==> config.mk <==
export PLATFORM = ihp-sg13g2
export DESIGN_NAME = evt_sync_rx
export DESIGN_NICKNAME = d
export VERILOG_FILES = /design/src/rtl/evt_sync_pkg.sv /design/src/rtl/evt_sync_ch.sv /design/src/rtl/evt_sync_rx.sv
export SDC_FILE = /design/constraint.sdc
export NUM_CORES = 1
export LEC_CHECK = 0
export CAP_MARGIN = 20
export CORE_UTILIZATION = 60
export DETAILED_ROUTE_END_ITERATION = 16
export DONT_BUFFER_PORTS = 1
export GPL_ROUTABILITY_DRIVEN = 0
export PLACE_DENSITY_LB_ADDON = 0.12
export SETUP_SLACK_MARGIN = 0.2
export SLEW_MARGIN = 20
export SYNTH_ARGS = -nofsm -noshare
export SYNTH_HDL_FRONTEND = slang
export SYNTH_SLANG_ARGS = --single-unit
==> constraint.sdc <==
create_clock -name rclk -period 2.01 [get_ports rclk]
set_clock_uncertainty 0.1 [all_clocks]
set_input_delay 0.402 -clock rclk [delete_from_list [all_inputs] [get_ports rclk]]
set_output_delay 0.402 -clock rclk [all_outputs]
set_load 0.01 [all_outputs]
==> src/rtl/evt_sync_pkg.sv <==
`default_nettype none
// ============================================================================
// Module      : evt_sync_pkg
// Description : Shared constants, FSM encoding and helpers for evt_sync_rx.
// Revision    : 1.0 - initial release
// ============================================================================
package evt_sync_pkg;

    localparam int SYNC_STAGES_MIN = 2;
    localparam int SYNC_STAGES_MAX = 4;
    // Wide enough to count up to the longest prime window (SYNC_STAGES_MAX + 1).
    localparam int PRIME_CNT_W     = 3;

    typedef enum logic [0:0] {
        ST_PRIME = 1'b0,
        ST_RUN   = 1'b1
    } evt_state_e;

    function automatic int clamp_stages(input int stages);
        if (stages < SYNC_STAGES_MIN) return SYNC_STAGES_MIN;
        if (stages > SYNC_STAGES_MAX) return SYNC_STAGES_MAX;
        return stages;
    endfunction

    function automatic int prime_len(input int stages);
        return stages + 1;
    endfunction

    function automatic int sel_width(input int num_ch);
        return (num_ch > 1) ? $clog2(num_ch) : 1;
    endfunction

endpackage : evt_sync_pkg
`default_nettype wire

==> src/rtl/evt_sync_ch.sv <==
`default_nettype none
// ============================================================================
// Module      : evt_sync_ch
// Description : One toggle-event channel: synchroniser, edge pulse, sticky
//               status/overflow and (with EVT_SYNC_CNT_EN) a saturating counter.
// Revision    : 1.0 - initial release
// ============================================================================
module evt_sync_ch
    import evt_sync_pkg::*;
#(
    parameter int C_SYNC_STAGES = 2,
    parameter int C_CNT_W       = 8
) (
    input  logic               rclk,
    input  logic               rst,
    input  logic               run_i,
    input  logic               tog_i,
    input  logic               clr_i,
    output logic               pulse_o,
    output logic               sts_o,
    output logic               ovf_o,
    output logic [C_CNT_W-1:0] cnt_o
);

    (* ASYNC_REG = "TRUE" *) logic [C_SYNC_STAGES-1:0] sync_q;
    logic hist_q;
    logic pulse_q, pulse_d;
    logic sts_q, sts_d;
    logic ovf_q, ovf_d;

    // Outside RUN the history flop still follows the chain, so a level that
    // was already present at reset release never looks like an event.
    assign pulse_d = run_i & (sync_q[C_SYNC_STAGES-1] ^ hist_q);

    always_comb begin
        sts_d = pulse_q | (sts_q & ~clr_i);
        ovf_d = ~clr_i & (ovf_q | (pulse_q & sts_q));
    end

    always_ff @(posedge rclk) begin
        if (rst) begin
            sync_q  <= '0;
            hist_q  <= 1'b0;
            pulse_q <= 1'b0;
            sts_q   <= 1'b0;
            ovf_q   <= 1'b0;
        end else begin
            sync_q  <= {sync_q[C_SYNC_STAGES-2:0], tog_i};
            hist_q  <= sync_q[C_SYNC_STAGES-1];
            pulse_q <= pulse_d;
            sts_q   <= sts_d;
            ovf_q   <= ovf_d;
        end
    end

    assign pulse_o = pulse_q;
    assign sts_o   = sts_q;
    assign ovf_o   = ovf_q;

`ifdef EVT_SYNC_CNT_EN
    localparam logic [C_CNT_W-1:0] CNT_MAX = '1;

    logic [C_CNT_W-1:0] cnt_q, cnt_d;

    // A clear that coincides with an event keeps that event in the count.
    always_comb begin
        cnt_d = cnt_q;
        if (clr_i) begin
            cnt_d = C_CNT_W'(pulse_q);
        end else if (pulse_q && (cnt_q != CNT_MAX)) begin
            cnt_d = cnt_q + C_CNT_W'(1);
        end
    end

    always_ff @(posedge rclk) begin
        if (rst) begin
            cnt_q <= '0;
        end else begin
            cnt_q <= cnt_d;
        end
    end

    assign cnt_o = cnt_q;
`else
    assign cnt_o = '0;
`endif

endmodule : evt_sync_ch
`default_nettype wire

==> src/rtl/evt_sync_rx.sv <==
`default_nettype none
// ============================================================================
// Module      : evt_sync_rx
// Description : Multi-channel toggle-event receiver with priming FSM, irq and
//               counter readback (counters built only with EVT_SYNC_CNT_EN).
// Revision    : 1.0 - initial release
// ============================================================================
module evt_sync_rx
    import evt_sync_pkg::*;
#(
    parameter  int C_NUM_CH      = 8,
    parameter  int C_SYNC_STAGES = 2,
    parameter  int C_CNT_W       = 8,
    localparam int SEL_W         = sel_width(C_NUM_CH)
) (
    input  logic                rclk,
    input  logic                rst,
    input  logic [C_NUM_CH-1:0] tog_in,
    input  logic [C_NUM_CH-1:0] clr,
    input  logic [C_NUM_CH-1:0] irq_mask,
    input  logic [SEL_W-1:0]    cnt_sel,
    output logic [C_NUM_CH-1:0] pulse,
    output logic [C_NUM_CH-1:0] sts,
    output logic [C_NUM_CH-1:0] ovf,
    output logic                irq,
    output logic [C_CNT_W-1:0]  cnt_out
);

    localparam int                     STAGES     = clamp_stages(C_SYNC_STAGES);
    localparam logic [PRIME_CNT_W-1:0] PRIME_LAST = PRIME_CNT_W'(prime_len(STAGES) - 1);

    evt_state_e             state_q, state_d;
    logic [PRIME_CNT_W-1:0] prime_cnt_q, prime_cnt_d;
    logic                   run;
    logic                   irq_q;

    logic [C_NUM_CH-1:0]               ch_pulse;
    logic [C_NUM_CH-1:0]               ch_sts;
    logic [C_NUM_CH-1:0]               ch_ovf;
    logic [C_NUM_CH-1:0][C_CNT_W-1:0]  ch_cnt;

    always_ff @(posedge rclk) begin
        if (rst) begin
            state_q     <= ST_PRIME;
            prime_cnt_q <= '0;
        end else begin
            state_q     <= state_d;
            prime_cnt_q <= prime_cnt_d;
        end
    end

    always_comb begin
        state_d     = state_q;
        prime_cnt_d = prime_cnt_q;
        case (state_q)
            ST_PRIME: begin
                if (prime_cnt_q == PRIME_LAST) begin
                    state_d     = ST_RUN;
                    prime_cnt_d = '0;
                end else begin
                    prime_cnt_d = prime_cnt_q + PRIME_CNT_W'(1);
                end
            end
            ST_RUN:  state_d = ST_RUN;
            default: state_d = ST_PRIME;
        endcase
    end

    assign run = (state_q == ST_RUN);

    for (genvar i = 0; i < C_NUM_CH; i++) begin : g_ch
        evt_sync_ch #(
            .C_SYNC_STAGES (STAGES),
            .C_CNT_W       (C_CNT_W)
        ) u_ch (
            .rclk    (rclk),
            .rst     (rst),
            .run_i   (run),
            .tog_i   (tog_in[i]),
            .clr_i   (clr[i]),
            .pulse_o (ch_pulse[i]),
            .sts_o   (ch_sts[i]),
            .ovf_o   (ch_ovf[i]),
            .cnt_o   (ch_cnt[i])
        );
    end

    always_ff @(posedge rclk) begin
        if (rst) begin
            irq_q <= 1'b0;
        end else begin
            irq_q <= |(ch_sts & irq_mask);
        end
    end

    assign pulse = ch_pulse;
    assign sts   = ch_sts;
    assign ovf   = ch_ovf;
    assign irq   = irq_q;

`ifdef EVT_SYNC_CNT_EN
    // Padding to a power of two makes out-of-range selects read as zero.
    logic [(2**SEL_W)-1:0][C_CNT_W-1:0] cnt_pad;
    logic [C_CNT_W-1:0]                 cnt_out_q;

    always_comb begin
        cnt_pad                 = '0;
        cnt_pad[C_NUM_CH-1:0]   = ch_cnt;
    end

    always_ff @(posedge rclk) begin
        if (rst) begin
            cnt_out_q <= '0;
        end else begin
            cnt_out_q <= cnt_pad[cnt_sel];
        end
    end

    assign cnt_out = cnt_out_q;
`else
    logic unused_cnt;
    assign unused_cnt = ^{cnt_sel, ch_cnt};
    assign cnt_out    = '0;
`endif

endmodule : evt_sync_rx
`default_nettype wire
# After elaboration in Yosys (flattened, before gate mapping)
# Index checks and enable logic that the tools add are counted.
# W data, S select, Z words.
[classes]
addsub = 1
eq_ne = 1
muxes = 3
bitwise = 66
n_reduce_logical = 1
[op_table]
columns = ["operator", "n"]
rows = [
  ["$and A1 B1 Y1", 32],
  ["$or A1 B1 Y1", 16],
  ["$not A1 Y1", 9],
  ["$and A8 B8 Y8", 1],
  ["$reduce_or A8 Y1", 1],
  ["$xor A1 B1 Y1", 8],
  ["$add A3 B1 Y3 const B", 1],
  ["$eq A3 B2 Y1 const B", 1],
  ["$mux W3", 1],
  ["$pmux W1 S2", 1],
  ["$mux W1", 1],
]
[word_totals]
ff_bits = 53
input_bits = 29

# Depth between registers and ports, before layout
# Gate-level depths: netlist of the first run.
[logic_depth]
depth_word = 3
depth_mapped = 3
mapped_depth_nobuf = 3

# Cells and area by module
# Synthesis of the first run repeated with hierarchy kept, for this count alone.
[hier_totals]
hier_cells = 251
area_unflattened_um2 = 4289.1
[modules_own_cells]
columns = ["module", "instances", "cells_each", "area_per_inst_um2", "seq_area_each_um2"]
rows = [
  ["evt_sync_ch", 8, 27, 471.7, 293.9],
  ["evt_sync_rx", 1, 35, 515.1, 244.9],
]

# Worst setup path before layout of the first run
# Ideal clock, no wire load.
[synth_path]
path_type = "input to register"
start = "input rst"
end = "register g_ch[0].u_ch.pulse_q"
setup_ns = 0.122
arrival_time_ns = 0.675
t_required_ns = 1.788
setup_slack_ns = 1.114
stages = 3
n_path_buf = 1
cell_sequence = "buf_8 -> nand2b_2 -> nor2_1"
[synth_lines]
columns = ["element", "line_no", "rtl"]
rows = [
  ["from (decl)", "evt_sync_rx.sv:17", "input logic rst,"],
  ["to (signal assigned)", "evt_sync_ch.sv:50", "pulse_q <= pulse_d;"],
  ["to (decl)", "evt_sync_ch.sv:27", "logic pulse_q, pulse_d;"],
]

# Worst setup path after layout of the first run
[layout_path]
start = "register g_ch[6].u_ch.sts_q"
end = "output sts[6]"
[layout_lines]
columns = ["element", "line_no", "rtl"]
rows = [
  ["from (decl)", "evt_sync_ch.sv:28", "logic sts_q, sts_d;"],
  ["from (signal assigned)", "evt_sync_ch.sv:51", "sts_q <= sts_d;"],
  ["to (decl)", "evt_sync_rx.sv:23", "output logic [C_NUM_CH-1:0] sts,"],
]
# No word-level cell between the ends.

==> impl_results.md, run 1 <==
- Row cnt: 20
- Leading area contributor after synthesis: dfrbpq_1
- MaxCap Viol Count: 0
- Metal4 GRT Util: 0
- GRT Metal2 Usage: 0.150
- Initial Util: 0.640
- Setup_tns: 0 ns
- CTS tree: done
- Metal3 GRT Util: 0.0737
- Fraction of layout cells with a size suffix above 1: 0.0441
- Post_cts resized: 0
- Sw power: roughly 250 µW
- Max FO, Critical Path: 4
- Fmax: roughly 1 GHz
- PwrDens: 463 mW/mm²
- Post-CTS setup buffer count: 0
- I/O Buffers: 0
- Initial drt markers: 69
- Cell variety after synth: 21
- CTS max path bufs: 2
- Startpoint Class: register
- Max-fanout violation count: 0
- Antenna diode count: 0
- Setup Crit Path Kind: reg -> out
- Placeable Area: approximately 0.006 mm²
- ANT nets after route: 0
- Area contributors post-synth: dfrbpq_1 (68%), nor2b_1 (6.4%), buf_1 (6.1%)
- Number of nets in the layout: 255
- Outcome: complete, no violations
- CP required: between 1.5 and 2 ns
- # hold bufs at CTS: 0
- Final max-slew violation count: 0
- Leak: ~130 nW
- Syn. warnings: 1
- Routed wire length: between 5000 and 6000 µm
- Setup Viol. Count Final: 0
- Register area share after synthesis: 0.678
- RSZ-0062 raised after global routing: false
- Clock-pin slew on the worst setup and hold paths: 0.05 ns
- Logic pwr share: 0.029
- Dpl hpwl: a little under 4000 µm
- Hold Path Class: in -> reg
- Insertion delay to the later sink of the worst-skew pair: ~0.22 ns
- CTS buffer count: 9
- Net Sw Frac: 0.131
- Area share of the largest cell type after synthesis: 0.678
- Worst EP arrival: approximately 0.48 ns
- Wire per inst: roughly 22 µm
- Mapped Area: between 0.003 and 0.004 mm²
- Post-layout min period: a little under 1 ns
- Post-Syn Area per Cell: 19.9 µm²
- First-pass GRT wire length: 7610 µm
- Total GRT Usage: 0.0536
- # Taps: 0
- Rel. slew slack: 0.940
- Post-Syn Instances: 193
- Clock sinks: 53
- Drt drc: 0
- Via count: approximately 1100
- Most Used Layer, Global Route: Metal2
- Final hold violation count: 0
- Die area: between 0.01 and 0.015 mm²
- Final global-route overflow total: 0
- Initial antenna violation count: 0
- Htree depth: 3
- Die width: 115 µm
- Die Y: roughly 110 µm
- Final worst slack: roughly 1.0 ns
- Clk root buf: buf_4
- VDD IR max: 1.41 mV
- Pin count of the biggest net entering global routing: between 40 and 50
- Drt pass-1 iters: 6
- Via/cell ratio: 4.74
- I/O pins: 62
- Reg power frac: 0.775
- Vias in the first global route: 1192
- Clock group share of total power: 0.196
- Synth Register Bits: between 50 and 60
- P&R area growth vs syn: 7.24%
- Least-Margin Pin Slew: between 0.15 and 0.2 ns
- Pre-CTS setup slack: ~1.1 ns
- Fin crit share: 0.489
- CP endpoint kind: primary output
- Total internal power: 1.65 mW
## Yosys cell counts
master / number
nor3_1: 8
inv_1: 9
nor2b_1: 27
o21ai_1: 1
a21oi_1: 19
nor2_1: 18
buf_2: 3
tiehi: 1
xor2_1: 1
nand3b_1: 1
or3_1: 2
nand2b_2: 1
xnor2_1: 8
buf_1: 32
dfrbpq_1: 53
tielo: 1
buf_4: 1
buf_8: 1
a22oi_1: 4
nand2_1: 1
nand4_1: 1
## power by group through the flow
stage	sequential (mW)	combinational (mW)	clock, mW
2_1_floorplan	1.49	0.0610	0
3_3_place_gp	1.49	0.0486	0
3_5_place_dp	1.49	0.0521	0
4_1_cts	1.47	0.0524	0.387
5_1_grt	1.48	0.0625	0.420
6_report	1.48	0.0545	0.374
## logic make-up (layout without fill, tap and decap cells)
kind of cell,Yosys count,after routing,synth area share
and+or+nand+nor,59,59,0.135
DFF,53,53,0.678
buffers and inverters,46,21,0.0904
AOI/OAI and AO/OA,24,24,0.0587
xor gates and xnor gates,9,9,0.0341
other,2,61,0.00379
## through the flow
stage               hold slack (ns)  instances  utilization  power, mW  area [µm²]
floorplan                     0.146        252            -       1.55        4260
global placement              0.146        215        0.662       1.54        3960
detailed placement            0.148        215        0.662       1.55        3960
CTS                           0.126        227        0.686       1.91        4110
global route                  0.109        227        0.686       1.96        4110
finish                        0.133        227        0.686       1.90        4110
## cells in the final DEF, fill, tap and decap left out
cell type,count
nand3b_1,1
dfrbpq_1,53
tielo,8
inv_1,12
nor2_1,18
o21ai_1,1
nor3_1,8
nor2b_1,27
a21oi_1,19
a22oi_1,4
or3_1,2
xor2_1,1
nand2b_2,1
nand2_1,1
buf_4,9
xnor2_1,8
tiehi,53
nand4_1,1
## layer usage
metal	wire length, µm	vias up	share of wire
Metal1	-	633	-
Metal2	3140	442	0.62
Metal3	1860	2	0.37
Metal4	21	0	0.0042
Metal5	0	-	0
## path summary, 6_finish.rpt
check | from | endpoint | slack, ns | cells past startpoint
hold reg to reg | g_ch[2].u_ch.sync_q[0] | g_ch[2].u_ch.sync_q[1] | 0.16 | 1
setup / recovery | g_ch[6].u_ch.sts_o | sts[6] | 1.03 | 0
hold / removal | rst | g_ch[0].u_ch.hist_q | 0.13 | 1
setup reg to reg | g_ch[6].u_ch.sts_o | irq | 1.21 | 3
## sequential cells by signal, summed over array words and instances (netlist names)
| name | flops |
|---|---|
| run | 1 |
| g_ch.u_ch.pulse_o | 8 |
| g_ch.u_ch.hist_q | 8 |
| irq | 1 |
| prime_cnt_q | 3 |
| g_ch.u_ch.sts_o | 8 |
| g_ch.u_ch.sync_q | 16 |
| g_ch.u_ch.ovf_o | 8 |
## cell type report
type	instances	area (µm²)
fill	286	1880
multi-input combinational	92	875
clock buffer	9	131
sequential	53	2600
clock inverter	3	16.3
tie	61	443
inverter	9	49.0
No activity file was read; power rests on OpenSTA's default activity.
==> run 2: changes to the inputs <==
--- a/config.mk
+++ b/config.mk
@@ -6,7 +6,7 @@
 export NUM_CORES = 1
 export LEC_CHECK = 0
 export CAP_MARGIN = 20
-export CORE_UTILIZATION = 60
+export CORE_UTILIZATION = 54
 export DETAILED_ROUTE_END_ITERATION = 16
 export DONT_BUFFER_PORTS = 1
 export GPL_ROUTABILITY_DRIVEN = 0
==> constraint.sdc (replaced) <==
create_clock -name rclk -period 0.9 [get_ports rclk]
set_clock_uncertainty 0.1 [all_clocks]
set_input_delay 0.18 -clock rclk [delete_from_list [all_inputs] [get_ports rclk]]
set_output_delay 0.18 -clock rclk [all_outputs]
set_load 0.01 [all_outputs]
==> run 2 against run 1 <==
The flow now finishes with violations (hold timing); power increased by 130%; combinational power grew to 4.3 times the previous value; clock power grew 130%; cell count rose by 12%.
==> impl_results.md, run 2 (same netlist as run 1, synthesis figures left out) <==
- Slowest CP cell: dfrbpq_1
- Critical-path cell list: buf_2
- Fin crit share: 0.872
- Die Y: approximately 120 µm
- Max FO, Critical Path: 3
- VDD IR max: around 13 mV
- Via/cell ratio: between 4 and 5
- Startpoint Class: register
- Pwr Total: approximately 4.4 mW
- Total GRT Usage: 0.0554
- Final max-slew violation count: 0
- Hold wc startpoint: rst
- PwrDens: about 940 mW/mm²
- RSZ-0062 raised after global routing: true
- Hold Path Class: in -> reg
- Initial antenna violation count: 0
- Final global-route overflow total: 0
- Hold path depth: 1
- Most common cell after layout, fill and taps aside: tiehi
- Drt drc: 0
- Initial drt markers: 50
- Worst EP arrival: 0.51 ns
- Least-Margin Pin Slew: between 0.1 and 0.15 ns
- Clk root buf: buf_4
- Via count: 1197
- Outcome: finished with violations
- Vias in the first global route: about 1200
- # Taps: 0
- Placeable Area: about 0.0066 mm²
- Post-layout min period: approximately 0.79 ns
- Final hold violation count: 37
- Routed wire length: 5480 µm
- Reg-to-Reg Start: g_ch[1].u_ch.sts_o
- Reg-to-reg slack, setup: approximately 0.11 ns
- Crit path max-delay family: flip-flops
- # hold bufs at CTS: 16
- Worst Setup SP: g_ch[1].u_ch.sts_o
- Hold slack: -0.0922 ns
- CP endpoint kind: primary output
- Max reg flops: 16
- Row cnt: 21
- Violated checks: hold timing
- CTS max path bufs: 2
- ANT nets after route: 0
- Number of nets in the layout: between 200 and 300
- Rel. slew slack: 0.945
- Htree depth: 3
- Setup Crit Path Kind: reg -> out
- R2R cell count: 4
- Reg2reg end: irq
- First-pass GRT wire length: approximately 8300 µm
- Reg with most FFs: g_ch.u_ch.sync_q
- Fraction of layout cells with a size suffix above 1: 0.244
- Fmax: around 1.3 GHz
- MaxCap Viol Count: 0
- Pin count of the biggest net entering global routing: 47
- CP required: around 0.62 ns
- Worst path bufs/invs: 1
- Dpl hpwl: slightly below 4000 µm
- Die area: about 0.014 mm²
- Initial Util: 0.578
- Antenna diode count: 0
- Clock sinks: 53
- Leak: about 150 nW
- Wire per inst: ~22 µm
- I/O pins: 62
- Most frequent cells in the layout: tiehi (53), dfrbpq_2 (27), nor2b_1 (26), dfrbpq_1 (26)
- I/O Buffers: 0
- Drt pass-1 iters: 4
- Insertion delay to the later sink of the worst-skew pair: approximately 0.22 ns
- P&R area growth vs syn: 21.9%
- Max-fanout violation count: 0
- Clock-pin slew on the worst setup and hold paths: 0.05 ns
- Hold endpoint: g_ch[0].u_ch.hist_q
- CTS tree: done
- CTS buffer count: 9
- Setup Viol. Count Final: 0
- Worst stage delay on the critical path: around 0.19 ns
- Setup_tns: 0 ns
- Die width: between 100 and 150 µm
## run 2: how the worst max path moves through the flow
| stage | endpoint | slack, ns | depth (start not counted) |
|---|---|---|---|
| 3_3_place_gp | irq | 0.15 | 3 |
| 2_1_floorplan | prime_cnt_q[2] | 0.20 | 3 |
| 5_1_grt | sts[1] | 0.05 | 1 |
| 4_1_cts | sts[1] | 0.10 | 1 |
| 6_report | sts[1] | 0.11 | 1 |
| 3_5_place_dp | prime_cnt_q[2] | 0.08 | 3 |
## run 2: metrics by stage
step	cells	hold WS, ns	util	area [µm²]	setup WS (ns)
after CTS	253	-0.0901	0.694	4600	0.105
after detailed placement	217	0.140	0.600	3980	0.0799
after floorplan	252	0.139	-	4260	0.205
after global placement	217	0.140	0.600	3980	0.147
after global routing	254	-0.107	0.704	4670	0.0547
final	254	-0.0922	0.704	4670	0.115
## run 2: worst reg2reg max path, delay by kind of cell (launching register included)
family                 cells  stage delay (ns)
and+or+nand+nor            2             0.20
buffers and inverters      1             0.07
AOI/OAI and AO/OA          1             0.11
DFF                        1             0.18
## run 2: cell type report
type                            count  area (µm²)
Sequential cell                    53        2650
Fill cell                         294        1960
Multi-Input combinational cell     92         942
Timing Repair Buffer               27         443
Tie cell                           61         443
Clock buffer                        9         131
Inverter                            9        50.8
Clock inverter                      3        16.3
## run 2: power breakdown
part	switching (mW)	total [mW]	internal [mW]
Clock	0.465	0.844	0.379
Sequential	0.0355	3.31	3.27
Combinational	0.0949	0.233	0.138
## run 2: repair_timing
| item | CTS | global route |
|---|---|---|
| resized for setup | 40 | 14 |
| endpoints found under the setup margin | 39 | 41 |
| hold endpoints to repair | 45 | 37 |
| pin swaps | 10 | 2 |
| setup buffers | 8 | 1 |
## run 2: routing by layer
| metal | GRT usage | vias to the layer above | routed length (µm) |
|---|---|---|---|
| Metal1 | - | 687 | - |
| Metal2 | 0.158 | 508 | 3450 |
| Metal3 | 0.0737 | 2 | 2020 |
| Metal4 | 0 | 0 | 3 |
| Metal5 | 0 | - | 0 |
==> run 3: changes to the inputs <==
--- a/config.mk
+++ b/config.mk
@@ -6,7 +6,9 @@
 export NUM_CORES = 1
 export LEC_CHECK = 0
 export CAP_MARGIN = 20
-export CORE_UTILIZATION = 54
+export CELL_PAD_IN_SITES_DETAIL_PLACEMENT = 0
+export CELL_PAD_IN_SITES_GLOBAL_PLACEMENT = 2
+export CORE_UTILIZATION = 36
 export DETAILED_ROUTE_END_ITERATION = 16
 export DONT_BUFFER_PORTS = 1
 export GPL_ROUTABILITY_DRIVEN = 0
==> run 3 against run 2 <==
The run still ends with hold timing unresolved; non-clock buffer count increased by 8; critical path type is now reg -> reg; first-iteration DRC count fell by 24%; sequential power barely moved; count of clock-buffer cells in the layout stayed put; highest routed layer unchanged; utilization fell by 24 points; sequential share of layout area down 0.80 points.
==> impl_results.md, run 3 (same netlist as run 1, synthesis figures left out) <==
- Hold wc startpoint: rst
- Reg power frac: 0.752
- Slowest CP cell: dfrbpq_2
- Die Y: ~140 µm
- MaxCap Viol Count: 0
- Clk root buf: buf_4
- Reg-to-Reg Start: run
- CP required: ~0.91 ns
- Violated checks: hold timing
- Hold Path Class: in -> reg
- Crit path max-delay family: flip-flops
- VDD IR max: 4.86 mV
- Pwr Total: 4.39 mW
- Drt drc: 0
- Worst EP arrival: ~0.82 ns
- Clock group share of total power: 0.196
- Setup Crit Path Kind: reg -> reg
- Final hold violation count: 37
- Final max-slew violation count: 0
- CTS max path bufs: 2
- Pin count of the biggest net entering global routing: 47
- Fmax: approximately 1.2 GHz
- Clock-pin slew on the worst setup and hold paths: roughly 0.050 ns
- Via count: approximately 1200
- CP endpoint kind: register
- Max reg flops: 16
- Rel. slew slack: 0.939
- Startpoint Class: register
- Drt pass-1 iters: 4
- Total GRT Usage: 0.0433
- Outcome: finished with violations
- First-pass GRT wire length: just under 9000 µm
- Routed wire length: around 5700 µm
- I/O Buffers: 0
- Antenna diode count: 0
- Vias in the first global route: 1253
- # Taps: 0
- Die width: 138 µm
- Hold slack: -0.0988 ns
- Reg with most FFs: g_ch.u_ch.sync_q
- PwrDens: a little over 900 mW/mm²
- Number of nets in the layout: 290
- Final Util: 0.469
- # hold bufs at CTS: 16
- Wire per inst: 21.9 µm
- Initial drt markers: 38
- CTS tree: done
- Setup Viol. Count Final: 0
- Critical-path cell list: buf_1 -> buf_2 -> or3_1 -> a21oi_2
- RSZ-0062 raised after global routing: true
- I/O pins: 62
- Post-route cell area: ~0.0047 mm²
- Clock sinks: between 50 and 60
- Row cnt: 26
- Initial antenna violation count: 0
- Placeable Area: a little over 0.01 mm²
- Placed insts: ~220
- Dpl hpwl: between 3000 and 4000 µm
- Worst stage delay on the critical path: 0.21 ns
- Least-Margin Pin Slew: between 0.15 and 0.2 ns
- Post-layout min period: ~0.80 ns
- Setup_tns: 0 ns
- Leak: between 300 and 400 nW
- Htree depth: 3
- Most frequent cells in the layout: tiehi (53), dfrbpq_1 (27), nor2b_1 (26), dfrbpq_2 (26), a21oi_1 (17)
- Final worst slack: 0.0979 ns
- Placed standard-cell area: about 0.004 mm²
- Fin crit share: 0.891
- Total internal power: roughly 3.8 mW
- Net Sw Frac: 0.139
- Fraction of layout cells with a size suffix above 1: 0.233
- Insertion delay to the later sink of the worst-skew pair: 0.23 ns
- Die area: between 0.015 and 0.02 mm²
- Fin cells: around 260
- Most common cell after layout, fill and taps aside: tiehi
- Max-fanout violation count: 0
- Layout fillers: 589
- Logic pwr share: 0.052
- P&R area growth vs syn: 23.5%
- CTS buffer count: 9
- Max FO, Critical Path: 5
- Sw power: 609 µW
- Final global-route overflow total: 0
- Via/cell ratio: about 4.6
- Worst path bufs/invs: 2
- Pre-CTS setup slack: approximately 0.13 ns
- ANT nets after route: 0
- Initial Util: 0.380
- Worst Setup SP: run
## run 3: area by class of cell
cell class	instances	area, µm²	share of cell area
tie cells	61	443	0.0935
clock inverters	3	16.3	0.00345
multi-input cells	92	929	0.196
flip-flops and latches	53	2640	0.558
clock buffers	9	131	0.0276
repair buffers	35	523	0.110
inverters	9	49.0	0.0103
## run 3: worst register-to-register path, stage by stage, from the launching register on
cell      delay [ns]
dfrbpq_2        0.21
buf_1           0.08
buf_2           0.08
or3_1           0.15
a21oi_2         0.06
## run 3: per-layer routing
metal / track usage / vias up / part of all wire / routed length, µm
Metal3: 0.0628 / 14 / 0.41 / 2340
Metal4: 0 / 0 / 0.0078 / 45
Metal1: - / 706 / - / -
Metal2: 0.118 / 494 / 0.58 / 3360
Metal5: 0 / - / 0 / 0
## run 3: power by group through the flow
stage                     Clock [mW]  Combinational (mW)  Sequential (mW)
after floorplan                    0               0.136             3.32
after global placement             0               0.111             3.33
after detailed placement           0               0.115             3.34
after CTS                      0.914               0.202             3.30
after global routing            1.00               0.250             3.30
final                          0.858               0.230             3.30
## run 3: final timing paths
check / endpoint / slack, ns / cells past startpoint
worst max-delay path: prime_cnt_q[0] / 0.1 / 4
worst min-delay path: g_ch[7].u_ch.sync_q[1] / -0.1 / 1
worst max register to register: prime_cnt_q[0] / 0.1 / 4
worst min register to register: g_ch[2].u_ch.sync_q[1] / 0.16 / 1
## run 3: timing repair
action	CTS	global route
gates resized for setup	44	10
pin swaps	7	7
setup buffers	11	4
endpoints found under the setup margin	39	41
endpoints found under the hold margin	45	37
